[src/rtl/decodificador_teclado.sv]
// decodificador_teclado
//   Keypad front end for the door lock. Scans a 4x3 active-low matrix keypad,
//   debounces each press and release, maps the key to a 4-bit code and shifts
//   it into a 20-digit packet handed to the operational controller.
//
// Ports
//   clk           : single clock, rising edge
//   rst           : synchronous reset, active high
//   teclado_en    : keypad enable; low clears the packet and parks the scanner
//   lin[3:0]      : row inputs, active low (pulled up)
//   col[2:0]      : column drives, active low, at most one low at a time
//   digitos_value : packet, 20 nibbles; [3:0] is the newest key, 0xF = empty
//   digitos_valid : one-cycle pulse when digitos_value just took a new key
module decodificador_teclado #(
  parameter int SCAN_CYCLES     = 10,
  parameter int DEBOUNCE_CYCLES = 100,
  parameter int TIMEOUT_CYCLES  = 5000
) (
  input  logic        clk,
  input  logic        rst,
  input  logic        teclado_en,
  input  logic [3:0]  lin,
  output logic [2:0]  col,
  output logic [79:0] digitos_value,
  output logic        digitos_valid
);

  typedef enum logic [2:0] {
    SCAN     = 3'd0,
    DEBOUNCE = 3'd1,
    EMIT     = 3'd2,
    CLEAR    = 3'd3,
    RELEASE  = 3'd4
  } state_t;

  localparam int CNT_MAX = (SCAN_CYCLES > DEBOUNCE_CYCLES) ? SCAN_CYCLES : DEBOUNCE_CYCLES;
  localparam int CNT_W   = $clog2(CNT_MAX + 1);
  localparam int TO_W    = $clog2(TIMEOUT_CYCLES + 1);

  localparam logic [CNT_W-1:0] SCAN_LAST = CNT_W'(SCAN_CYCLES - 1);
  localparam logic [CNT_W-1:0] DEB_LAST  = CNT_W'(DEBOUNCE_CYCLES - 1);
  localparam logic [TO_W-1:0]  TO_LAST   = TO_W'(TIMEOUT_CYCLES - 1);
  localparam logic [79:0]      ALL_EMPTY = {20{4'hF}};
  localparam logic [2:0]       COL_OFF   = 3'b111;

  state_t           state_p0, state_nx;
  logic [1:0]       idx_p0, idx_nx;
  logic [CNT_W-1:0] cnt_p0, cnt_nx;
  logic [TO_W-1:0]  idle_p0, idle_nx;
  logic [2:0]       col_p0, col_nx;
  logic [79:0]      digits_p0, digits_nx;
  logic             vld_p0, vld_nx;
  logic [3:0]       pat_p0, pat_nx;
  logic [3:0]       code;

  function automatic logic [2:0] col_drive(input logic [1:0] c);
    case (c)
      2'd0:    col_drive = 3'b110;
      2'd1:    col_drive = 3'b101;
      default: col_drive = 3'b011;
    endcase
  endfunction

  function automatic logic [1:0] next_idx(input logic [1:0] c);
    next_idx = (c == 2'd2) ? 2'd0 : c + 2'd1;
  endfunction

  // Exactly one row pulled low; simultaneous presses in a column are ignored.
  function automatic logic single_low(input logic [3:0] rows);
    case (rows)
      4'b1110, 4'b1101, 4'b1011, 4'b0111: single_low = 1'b1;
      default:                            single_low = 1'b0;
    endcase
  endfunction

  function automatic logic [3:0] key_code(input logic [3:0] rows, input logic [1:0] c);
    logic [1:0] r;
    case (rows)
      4'b1110: r = 2'd0;
      4'b1101: r = 2'd1;
      4'b1011: r = 2'd2;
      default: r = 2'd3;
    endcase
    case ({r, c})
      4'b00_00: key_code = 4'h1;
      4'b00_01: key_code = 4'h2;
      4'b00_10: key_code = 4'h3;
      4'b01_00: key_code = 4'h4;
      4'b01_01: key_code = 4'h5;
      4'b01_10: key_code = 4'h6;
      4'b10_00: key_code = 4'h7;
      4'b10_01: key_code = 4'h8;
      4'b10_10: key_code = 4'h9;
      4'b11_00: key_code = 4'hA;
      4'b11_01: key_code = 4'h0;
      default:  key_code = 4'hB;
    endcase
  endfunction

  assign code = key_code(pat_p0, idx_p0);

  always_comb begin
    state_nx  = state_p0;
    idx_nx    = idx_p0;
    cnt_nx    = cnt_p0;
    idle_nx   = idle_p0;
    col_nx    = col_p0;
    digits_nx = digits_p0;
    vld_nx    = 1'b0;
    pat_nx    = pat_p0;

    if (!teclado_en) begin
      state_nx  = SCAN;
      idx_nx    = 2'd0;
      cnt_nx    = '0;
      idle_nx   = '0;
      col_nx    = COL_OFF;
      digits_nx = ALL_EMPTY;
    end else begin
      case (state_p0)
        SCAN: begin
          // All columns released means the scanner is parked: start driving
          // the current column and begin its settle count on the next cycle.
          if (col_p0 == COL_OFF) begin
            col_nx = col_drive(idx_p0);
            cnt_nx = '0;
          end else if (cnt_p0 == SCAN_LAST) begin
            cnt_nx = '0;
            if (single_low(lin)) begin
              pat_nx   = lin;
              state_nx = DEBOUNCE;
            end else begin
              idx_nx = next_idx(idx_p0);
              col_nx = col_drive(next_idx(idx_p0));
            end
          end else begin
            cnt_nx = cnt_p0 + 1'b1;
          end

          if (digits_p0 == ALL_EMPTY) begin
            idle_nx = '0;
          end else if (idle_p0 == TO_LAST) begin
            idle_nx   = '0;
            digits_nx = ALL_EMPTY;
          end else begin
            idle_nx = idle_p0 + 1'b1;
          end
        end

        DEBOUNCE: begin
          if (lin != pat_p0) begin
            state_nx = SCAN;
            cnt_nx   = '0;
          end else if (cnt_p0 == DEB_LAST) begin
            state_nx = EMIT;
            cnt_nx   = '0;
          end else begin
            cnt_nx = cnt_p0 + 1'b1;
          end
        end

        EMIT: begin
          digits_nx = {digits_p0[75:0], code};
          vld_nx    = 1'b1;
          idle_nx   = '0;
          cnt_nx    = '0;
          state_nx  = (code == 4'hA || code == 4'hB) ? CLEAR : RELEASE;
        end

        CLEAR: begin
          digits_nx = ALL_EMPTY;
          state_nx  = RELEASE;
        end

        RELEASE: begin
          if (lin != 4'b1111) begin
            cnt_nx = '0;
          end else if (cnt_p0 == DEB_LAST) begin
            // Park the columns for one cycle before driving the next one,
            // so consecutive accepted keys are always separated by that gap.
            cnt_nx   = '0;
            state_nx = SCAN;
            idx_nx   = next_idx(idx_p0);
            col_nx   = COL_OFF;
          end else begin
            cnt_nx = cnt_p0 + 1'b1;
          end
        end

        default: begin
          state_nx = SCAN;
          idx_nx   = 2'd0;
          cnt_nx   = '0;
          col_nx   = COL_OFF;
        end
      endcase
    end
  end

  always_ff @(posedge clk) begin
    if (rst) begin
      state_p0  <= SCAN;
      idx_p0    <= 2'd0;
      cnt_p0    <= '0;
      idle_p0   <= '0;
      col_p0    <= COL_OFF;
      digits_p0 <= ALL_EMPTY;
      vld_p0    <= 1'b0;
    end else begin
      state_p0  <= state_nx;
      idx_p0    <= idx_nx;
      cnt_p0    <= cnt_nx;
      idle_p0   <= idle_nx;
      col_p0    <= col_nx;
      digits_p0 <= digits_nx;
      vld_p0    <= vld_nx;
    end
  end

  always_ff @(posedge clk) begin
    pat_p0 <= pat_nx;
  end

  assign col           = col_p0;
  assign digitos_value = digits_p0;
  assign digitos_valid = vld_p0;

endmodule

[config.mk]
export PLATFORM = asap7
export DESIGN_NAME = decodificador_teclado
export DESIGN_NICKNAME = d
export VERILOG_FILES = /design/src/rtl/decodificador_teclado.sv
export SDC_FILE = /design/constraint.sdc
export NUM_CORES = 1
export LEC_CHECK = 0
export BUFFER_PORTS_ARGS = -buffer_cell BUFx2_ASAP7_75t_R
export CAP_MARGIN = 20
export CORE_AREA = 0.5 0.5 12.7 12.9
export CORNER = BC
export DETAILED_ROUTE_END_ITERATION = 6
export DIE_AREA = 0 0 13.2 13.4
export HOLD_SLACK_MARGIN = 3.0
export PLACE_DENSITY = 0.81
export SETUP_SLACK_MARGIN = 30.0
export SLEW_MARGIN = 0
export SYNTH_ARGS = -nofsm -noshare
export SYNTH_HDL_FRONTEND = slang
export SYNTH_SLANG_ARGS = --single-unit
[constraint.sdc]
# times in ps, capacitances in fF
create_clock -name clk -period 240 [get_ports clk]
set_input_delay 36 -clock clk [delete_from_list [all_inputs] [get_ports clk]]
set_output_delay 36 -clock clk [all_outputs]
set_load 2 [all_outputs]
==> impl_metrics.prom, run 1 <==
# TYPE chip_impl_metric gauge
chip_impl_info{name="status",value="complete, no violations"} 1
chip_impl_metric{name="pwr_density_cell",unit="nW/um^2"} 16800
chip_impl_metric{name="slowest_delay",unit="ps"} 38
chip_impl_metric{name="placed_cells_incl_taps",unit=""} 846
chip_impl_metric{name="top_level_ports",unit=""} 91
chip_impl_metric{name="overall_via_count_from_detail_route",unit=""} 6556
chip_impl_metric{name="min_cycle_time_layout",unit="ps"} 221
chip_impl_info{name="setup.worst_path.class",value="reg2reg"} 1
chip_impl_metric{name="core_region_area",unit="um^2"} 148
chip_impl_metric{name="synth-seq-area-share",unit=""} 0.391
chip_impl_metric{name="synth_cell_types",unit=""} 35
chip_impl_metric{name="antenna_violation_net_count_after_detailed_routing",unit=""} 0
chip_impl_info{name="timing.critical_path.from_type",value="flip-flop"} 1
chip_impl_info{name="critical_path.reg2reg.endpoint",value="digitos_value[28]$_SDFFE_PP1P_"} 1
chip_impl_metric{name="peakVddDrop",unit="mV"} 9.25
chip_impl_metric{name="finalSetupViolCount",unit=""} 0
chip_impl_info{name="clock_tree_from_tritoncts",value="done"} 1
chip_impl_metric{name="via_count_normalized_by_instance_count",unit=""} 7.37
chip_impl_info{name="timing.critical_path.slowest_stage_cell",value="DFFHQNx1"} 1
chip_impl_metric{name="floorplan.die_area",unit="um^2"} 177
chip_impl_metric{name="regToRegSetupSlack",unit="ps"} 19
chip_impl_info{name="category_of_cells_accounting_for_the_largest_share_of_critical_path_delay",value="simple AND/OR/NAND/NOR gates"} 1
chip_impl_metric{name="route.detailed.wl_per_inst",unit="um"} 1.92
chip_impl_metric{name="worstRegToRegCells",unit=""} 7
chip_impl_info{name="cp_cell_sequence",value="OR4x1, OR5x1, OR3x4, NOR3x1, AO21x2, BUFx6f, AOI22x1"} 1
chip_impl_metric{name="yosysWarnings",unit=""} 1
chip_impl_metric{name="synthSimpleGateAreaFrac",unit=""} 0.226
chip_impl_metric{name="drt_iter0_drc",unit=""} 157
chip_impl_info{name="synth_comb_area_leader",value="compound AO/OA/AOI/OAI gates"} 1
chip_impl_metric{name="finalCritPeriodShare",unit=""} 0.919
chip_impl_metric{name="grt_first_pass_wirelength",unit="um"} 2810
chip_impl_info{name="unrepaired_setup_endpoints_after_global_routing",value="true"} 1
chip_impl_metric{name="hold_viol_final",unit=""} 0
chip_impl_metric{name="critPathArrivalTime",unit="ps"} 277
chip_impl_metric{name="first_pass_iters",unit=""} 4
chip_impl_metric{name="first_global_vias",unit=""} 6140
chip_impl_metric{name="required",unit="ps"} 297
chip_impl_metric{name="grt_max_degree",unit=""} 73
chip_impl_metric{name="cts_num_sinks",unit=""} 113
chip_impl_metric{name="die_h",unit="um"} 13.4
chip_impl_metric{name="final.setup.tns",unit="ps"} 0
chip_impl_metric{name="yosys_register_bits",unit=""} 113
chip_impl_info{name="worstHoldStart",value="lin[1]"} 1
chip_impl_metric{name="slew_headroom",unit=""} 0.571
chip_impl_metric{name="grt.overflow.total",unit=""} 0
chip_impl_metric{name="finalNetCount",unit=""} 794
chip_impl_info{name="synth_ff_type",value="DFFHQNx1"} 1
chip_impl_metric{name="synth.net_count",unit=""} 646
chip_impl_metric{name="post-route-drc-count",unit=""} 0
chip_impl_metric{name="min_path_cells",unit=""} 3
chip_impl_metric{name="count_of_buffers_from_port_buffering",unit=""} 90
chip_impl_metric{name="cp_max_fo",unit=""} 16
chip_impl_info{name="synth_top_cell_by_area",value="DFFHQNx1"} 1
chip_impl_metric{name="antenna_cells_inserted",unit=""} 0
chip_impl_metric{name="globalplace.congestion",unit=""} 0.566
chip_impl_metric{name="cp_num_buf_inv",unit=""} 1
chip_impl_metric{name="finish.utilization",unit=""} 0.693
chip_impl_metric{name="synth.top_cell.area_share",unit=""} 0.391
chip_impl_metric{name="synth_adder_area_share",unit=""} 0
chip_impl_metric{name="dp.final_hpwl",unit="um"} 1220
chip_impl_metric{name="clock_tree.htree_level_count",unit=""} 4
chip_impl_metric{name="synth_area_per_cell",unit="um^2"} 0.132
chip_impl_metric{name="drive_above_1_share",unit=""} 0.352
chip_impl_metric{name="flow.area_growth_from_synthesis",unit="%"} 21.4
chip_impl_metric{name="rows",unit=""} 45
chip_impl_metric{name="clk_latency",unit="ps"} 64
chip_impl_info{name="worst_hold_endpoint",value="pat_p0[1]$_DFFE_PP_"} 1
chip_impl_metric{name="routed_wl",unit="um"} 1710
chip_impl_metric{name="cts-root-to-sink-buffers",unit=""} 2
chip_impl_info{name="min-delay-path-class",value="in2reg"} 1
chip_impl_metric{name="synth_area",unit="um^2"} 84.3
chip_impl_metric{name="worst_pin_slew",unit="ps"} 137
chip_impl_metric{name="final_cells",unit=""} 889
chip_impl_metric{name="leakagePower",unit="nW"} 82.4
chip_impl_metric{name="synth_compound_area_frac",unit=""} 0.234
chip_impl_metric{name="yosys.area_share.xor_xnor",unit=""} 0.0305
chip_impl_metric{name="synth_cells",unit=""} 639
chip_impl_info{name="setup.worst_path.end_class",value="flip-flop"} 1
chip_impl_info{name="synth.area.top_cells",value="DFFHQNx1, AOI22x1, AND3x1, INVx1, BUFx2"} 1
chip_impl_metric{name="track_usage",unit=""} 0.121
chip_impl_metric{name="power.total",unit="mW"} 1.72
chip_impl_metric{name="die_width",unit="um"} 13.2
chip_impl_metric{name="maximum_achievable_frequency",unit="MHz"} 4540
chip_impl_metric{name="cts_made_buffers",unit=""} 17
chip_impl_metric{name="max-cap-violations",unit=""} 0
chip_impl_metric{name="cts.reportedPaths.clkPinSlew",unit="ps"} 11
chip_impl_metric{name="finalMaxSlewViolations",unit=""} 0
chip_impl_metric{name="finClkSkew",unit="ps"} 6.08
chip_impl_metric{name="initial_core_util",unit=""} 0.571
chip_impl_metric{name="share_of_synthesized_registers_carrying_an_async_set_or_reset",unit=""} 0
chip_impl_info{name="worst_r2r_startpoint",value="digitos_value[39]$_SDFFE_PP1P_"} 1
chip_impl_info{name="root_buffer",value="BUFx4"} 1
worst max path at each step:
stage	start	cells past startpoint	slack [ps]	endpoint
2_1_floorplan	idle_p0[1]$_SDFFE_PP0P_	6	23	idle_p0[9]$_SDFFE_PP0P_
3_3_place_gp	digitos_value[39]$_SDFFE_PP1P_	7	13	digitos_value[65]$_SDFFE_PP1P_
3_5_place_dp	digitos_value[39]$_SDFFE_PP1P_	7	8	digitos_value[64]$_SDFFE_PP1P_
4_1_cts	digitos_value[39]$_SDFFE_PP1P_	7	25	digitos_value[28]$_SDFFE_PP1P_
5_1_grt	digitos_value[21]$_SDFFE_PP1P_	7	17	digitos_value[36]$_SDFFE_PP1P_
6_report	digitos_value[39]$_SDFFE_PP1P_	7	19	digitos_value[28]$_SDFFE_PP1P_
power breakdown:
part / switching, mW / leakage [nW] / internal [mW] / total [mW]
Combinational: 0.0415 / 62.0 / 0.0288 / 0.0704
Sequential: 0.00185 / 15.1 / 0.713 / 0.714
Clock: 0.310 / 5.34 / 0.629 / 0.939
placed cells by master, fill, tap and decap left out, types with 3 or more instances in the layout:
cell and n:
AND3x1 94, OA211x2 10, OR2x2 5, INVx1 107
NOR2x1 8, XOR2x2 11, BUFx10 16, BUFx2 96
AND2x2 7, AND4x1 7, AO221x2 3, OR3x1 14
XNOR2x2 5, INVx3 4, BUFx12 3, BUFx6f 7
OA21x2 16, BUFx3 73, AO21x1 14, OR5x1 13
BUFx4f 3, NAND2x1 15, AOI22x1 78, AOI21x1 10
OR4x1 25, OR3x4 3, DFFHQNx1 112, OAI21x1 14
area by class of cell:
type	count	area, um^2
clock buffers	26	5.32
multi-input cells	371	41.6
clock inverters	5	0.394
flip-flops and latches	113	33.0
repair buffers	176	14.6
well taps	90	2.62
fillers	704	45.3
inverters	108	4.74
cell families after synthesis:
kind of cell,after synthesis
XOR/XNOR,16
AND/OR/NAND/NOR,202
flip-flops,113
AO/OA/AOI/OAI,152
buffers and inverters,156
metrics by stage:
stage	worst slack (ps)	cell area (um^2)	hold WS (ps)
5_1_grt	17.3	102	7.45
3_5_place_dp	8.46	95.3	37.9
4_1_cts	24.6	102	7.65
2_1_floorplan	23.0	84.3	35.7
6_report	19.5	102	9.68
3_3_place_gp	13.1	95.3	36.9
metal layers:
layer	wire length (um)	vias up	global-route usage
M1	-	2550	-
M2	614	3524	0.259
M3	892	413	0.250
M4	150	69	0.0402
M5	53	0	0.0386
M6	0	0	0
M7	0	-	0
cells in the mapped netlist (5+ instances only):
cell,number
AND2x2,8
AND3x1,94
AND4x1,8
AO21x1,14
AOI21x1,10
AOI22x1,78
BUFx12f,9
BUFx2,38
DFFHQNx1,113
INVx1,108
NAND2x1,16
NOR2x1,8
OA211x2,10
OA21x2,16
OAI21x1,14
OR2x2,5
OR3x1,14
OR4x1,25
OR5x1,14
XNOR2x2,5
XOR2x2,11
what timing repair did:
item	in CTS	in global routing
endpoints found under the hold margin	4	0
hold buffers	4	0
setup buffers	4	3
gates resized for setup	3	4
pin swaps	1	7
gates cloned	1	0
endpoints found under the setup margin	76	77
worst reg2reg max path, delay by kind of cell (launching register included):
family | cells | stage delay, ps
compound gates | 2 | 49
simple gates | 4 | 105
flops | 1 | 38
buf+inv | 1 | 24
registers in the layout, summed over array words and instances, names as in the netlist:
register       count
cnt_p0             7
col                3
digitos_valid      1
digitos_value     80
idle_p0           13
idx_p0             2
pat_p0             4
state_p0           3
(Power assumes the default switching activity.)
==> run 2, diff against run 1 <==
--- a/config.mk
+++ b/config.mk
@@ -7,10 +7,10 @@
 export LEC_CHECK = 0
 export BUFFER_PORTS_ARGS = -buffer_cell BUFx2_ASAP7_75t_R
 export CAP_MARGIN = 20
-export CORE_AREA = 0.5 0.5 12.7 12.9
+export CORE_AREA = 1 1 13.2 13.4
 export CORNER = BC
 export DETAILED_ROUTE_END_ITERATION = 6
-export DIE_AREA = 0 0 13.2 13.4
+export DIE_AREA = 0 0 14.2 14.4
 export HOLD_SLACK_MARGIN = 3.0
 export PLACE_DENSITY = 0.81
 export SETUP_SLACK_MARGIN = 30.0
==> run 2 against run 1 <==
Worst hold slack about the same. Combinational power about the same. Final cell count decreased by 1.6%. Total power decreased by 6.8%. Non-clock buffer count decreased by 15. First-iteration DRC count increased by 30%. Largest cell class unchanged.
==> impl_metrics.prom, run 2 (same netlist as run 1, synthesis figures left out) <==
# TYPE chip_impl_metric gauge
chip_impl_metric{name="clk_latency",unit="ps"} 63
chip_impl_metric{name="antenna_cells_inserted",unit=""} 0
chip_impl_metric{name="pwr_density_cell",unit="nW/um^2"} 16000
chip_impl_metric{name="first_global_vias",unit=""} 5958
chip_impl_metric{name="max-cap-violations",unit=""} 0
chip_impl_metric{name="cp_max_fo",unit=""} 20
chip_impl_metric{name="grt.overflow.total",unit=""} 0
chip_impl_metric{name="rows",unit=""} 45
chip_impl_metric{name="antenna_violation_net_count_after_detailed_routing",unit=""} 0
chip_impl_metric{name="hold_viol_final",unit=""} 0
chip_impl_metric{name="via_count_normalized_by_instance_count",unit=""} 7.32
chip_impl_info{name="unrepaired_setup_endpoints_after_global_routing",value="true"} 1
chip_impl_info{name="clock_tree_from_tritoncts",value="done"} 1
chip_impl_metric{name="placed_cells_incl_taps",unit=""} 832
chip_impl_metric{name="globalplace.congestion",unit=""} 0.563
chip_impl_metric{name="cts-root-to-sink-buffers",unit=""} 2
chip_impl_metric{name="required",unit="ps"} 294
chip_impl_metric{name="cts_num_sinks",unit=""} 113
chip_impl_metric{name="floorplan.die_area",unit="um^2"} 204
chip_impl_metric{name="largest_reg_flops",unit=""} 80
chip_impl_metric{name="clock_tree.htree_level_count",unit=""} 4
chip_impl_info{name="final_common_cell",value="DFFHQNx1"} 1
chip_impl_metric{name="die_h",unit="um"} 14.4
chip_impl_metric{name="routed_wl",unit="um"} 1710
chip_impl_metric{name="finalNetCount",unit=""} 779
chip_impl_info{name="setup.worst_path.end_class",value="flip-flop"} 1
chip_impl_metric{name="drt_iter0_drc",unit=""} 204
chip_impl_metric{name="worst_pin_slew",unit="ps"} 146
chip_impl_metric{name="track_usage",unit=""} 0.104
chip_impl_metric{name="flow.area_growth_from_synthesis",unit="%"} 18.8
chip_impl_info{name="status",value="complete, no violations"} 1
chip_impl_metric{name="top_level_ports",unit=""} 91
chip_impl_info{name="min-delay-path-class",value="in2reg"} 1
chip_impl_metric{name="cts.reportedPaths.clkPinSlew",unit="ps"} 10
chip_impl_metric{name="drive_above_1_share",unit=""} 0.339
chip_impl_info{name="cp_cell_sequence",value="OR4x1, OR5x1, OR3x4, NOR3x1, AO21x2, BUFx10, AOI22x1"} 1
chip_impl_metric{name="power.total",unit="mW"} 1.61
chip_impl_metric{name="slowest_delay",unit="ps"} 37
chip_impl_metric{name="finClkSkew",unit="ps"} 5.68
chip_impl_metric{name="peakVddDrop",unit="mV"} 5.57
chip_impl_metric{name="die_width",unit="um"} 14.2
chip_impl_metric{name="grt_max_degree",unit=""} 81
chip_impl_metric{name="first_pass_iters",unit=""} 4
chip_impl_metric{name="maximum_achievable_frequency",unit="MHz"} 4510
chip_impl_info{name="most-common-layout-cells",value="DFFHQNx1, INVx1, BUFx2"} 1
chip_impl_info{name="timing.critical_path.slowest_stage_cell",value="DFFHQNx1"} 1
chip_impl_metric{name="overall_via_count_from_detail_route",unit=""} 6405
chip_impl_metric{name="final_cells",unit=""} 875
chip_impl_metric{name="finalCritPeriodShare",unit=""} 0.923
chip_impl_metric{name="post-route-drc-count",unit=""} 0
chip_impl_metric{name="dp.final_hpwl",unit="um"} 1210
chip_impl_metric{name="cts_made_buffers",unit=""} 17
chip_impl_metric{name="min_cycle_time_layout",unit="ps"} 222
chip_impl_metric{name="leakagePower",unit="nW"} 79.8
chip_impl_info{name="setup.worst_path.class",value="reg2reg"} 1
chip_impl_metric{name="route.detailed.wl_per_inst",unit="um"} 1.96
chip_impl_info{name="timing.critical_path.from_type",value="flip-flop"} 1
chip_impl_metric{name="critPathArrivalTime",unit="ps"} 276
chip_impl_info{name="root_buffer",value="BUFx4"} 1
chip_impl_metric{name="final.setup.tns",unit="ps"} 0
chip_impl_metric{name="initial_core_util",unit=""} 0.571
chip_impl_metric{name="finalSetupViolCount",unit=""} 0
chip_impl_metric{name="count_of_buffers_from_port_buffering",unit=""} 90
chip_impl_metric{name="grt_first_pass_wirelength",unit="um"} 2770
chip_impl_metric{name="finalMaxSlewViolations",unit=""} 0
chip_impl_metric{name="slew_headroom",unit=""} 0.544
chip_impl_metric{name="core_region_area",unit="um^2"} 148
run 2: routing by layer:
| layer | global-route usage | routed length, um | vias up |
|---|---|---|---|
| M7 | 0 | 0 | - |
| M6 | 0 | 0 | 0 |
| M4 | 0.0366 | 168 | 71 |
| M3 | 0.208 | 885 | 394 |
| M2 | 0.227 | 604 | 3419 |
| M1 | - | - | 2521 |
| M5 | 0.0342 | 53 | 0 |
run 2: layout make-up:
cell class | instances | area, um^2
Timing Repair Buffer | 161 | 13.3
Sequential cell | 113 | 33.0
Multi-Input combinational cell | 371 | 41.6
Clock inverter | 8 | 0.612
Tap cell | 90 | 2.62
Inverter | 108 | 4.74
Fill cell | 717 | 47.5
Clock buffer | 24 | 4.33
run 2: power by group:
group	switching [mW]	internal (mW)	leakage, nW
clock	0.314	0.507	4.44
combinational	0.0415	0.0288	60.2
sequential	0.00181	0.713	15.1
total	0.357	1.25	79.8
run 2: worst max-delay path: cells and delay by family, from the launching register on:
family | cells | cell delay, ps
flops | 1 | 37
compound gates | 2 | 39
buf+inv | 1 | 25
simple gates | 4 | 104
run 2: final timing paths:
kind / start / to / slack, ps / cells after the start
min reg2reg: digitos_value[9]$_SDFFE_PP1P_ / digitos_value[13]$_SDFFE_PP1P_ / 36 / 1
min: lin[1] / pat_p0[1]$_DFFE_PP_ / 10 / 3
max reg2reg: digitos_value[34]$_SDFFE_PP1P_ / digitos_value[64]$_SDFFE_PP1P_ / 18 / 7
max: digitos_value[34]$_SDFFE_PP1P_ / digitos_value[64]$_SDFFE_PP1P_ / 18 / 7
run 2: stage by stage:
stage	hold WS (ps)	instance area (um^2)	utilization	setup WS [ps]
5_1_grt	5.61	100	0.678	15.8
3_3_place_gp	37.0	94.0	0.636	16.1
6_report	9.65	100	0.678	18.4
2_1_floorplan	35.7	84.3	-	23.0
3_5_place_dp	37.5	94.0	0.636	13.1
4_1_cts	8.31	99.7	0.675	24.0
run 2: what timing repair did:
| action | in CTS | in global routing |
|---|---|---|
| setup buffers | 4 | 2 |
| cloned | 1 | 0 |
| gates resized for setup | 2 | 10 |
| endpoints found under the hold margin | 4 | 0 |
| pin swaps | 8 | 6 |
| hold buffers | 4 | 0 |
| setup endpoints to repair | 82 | 91 |
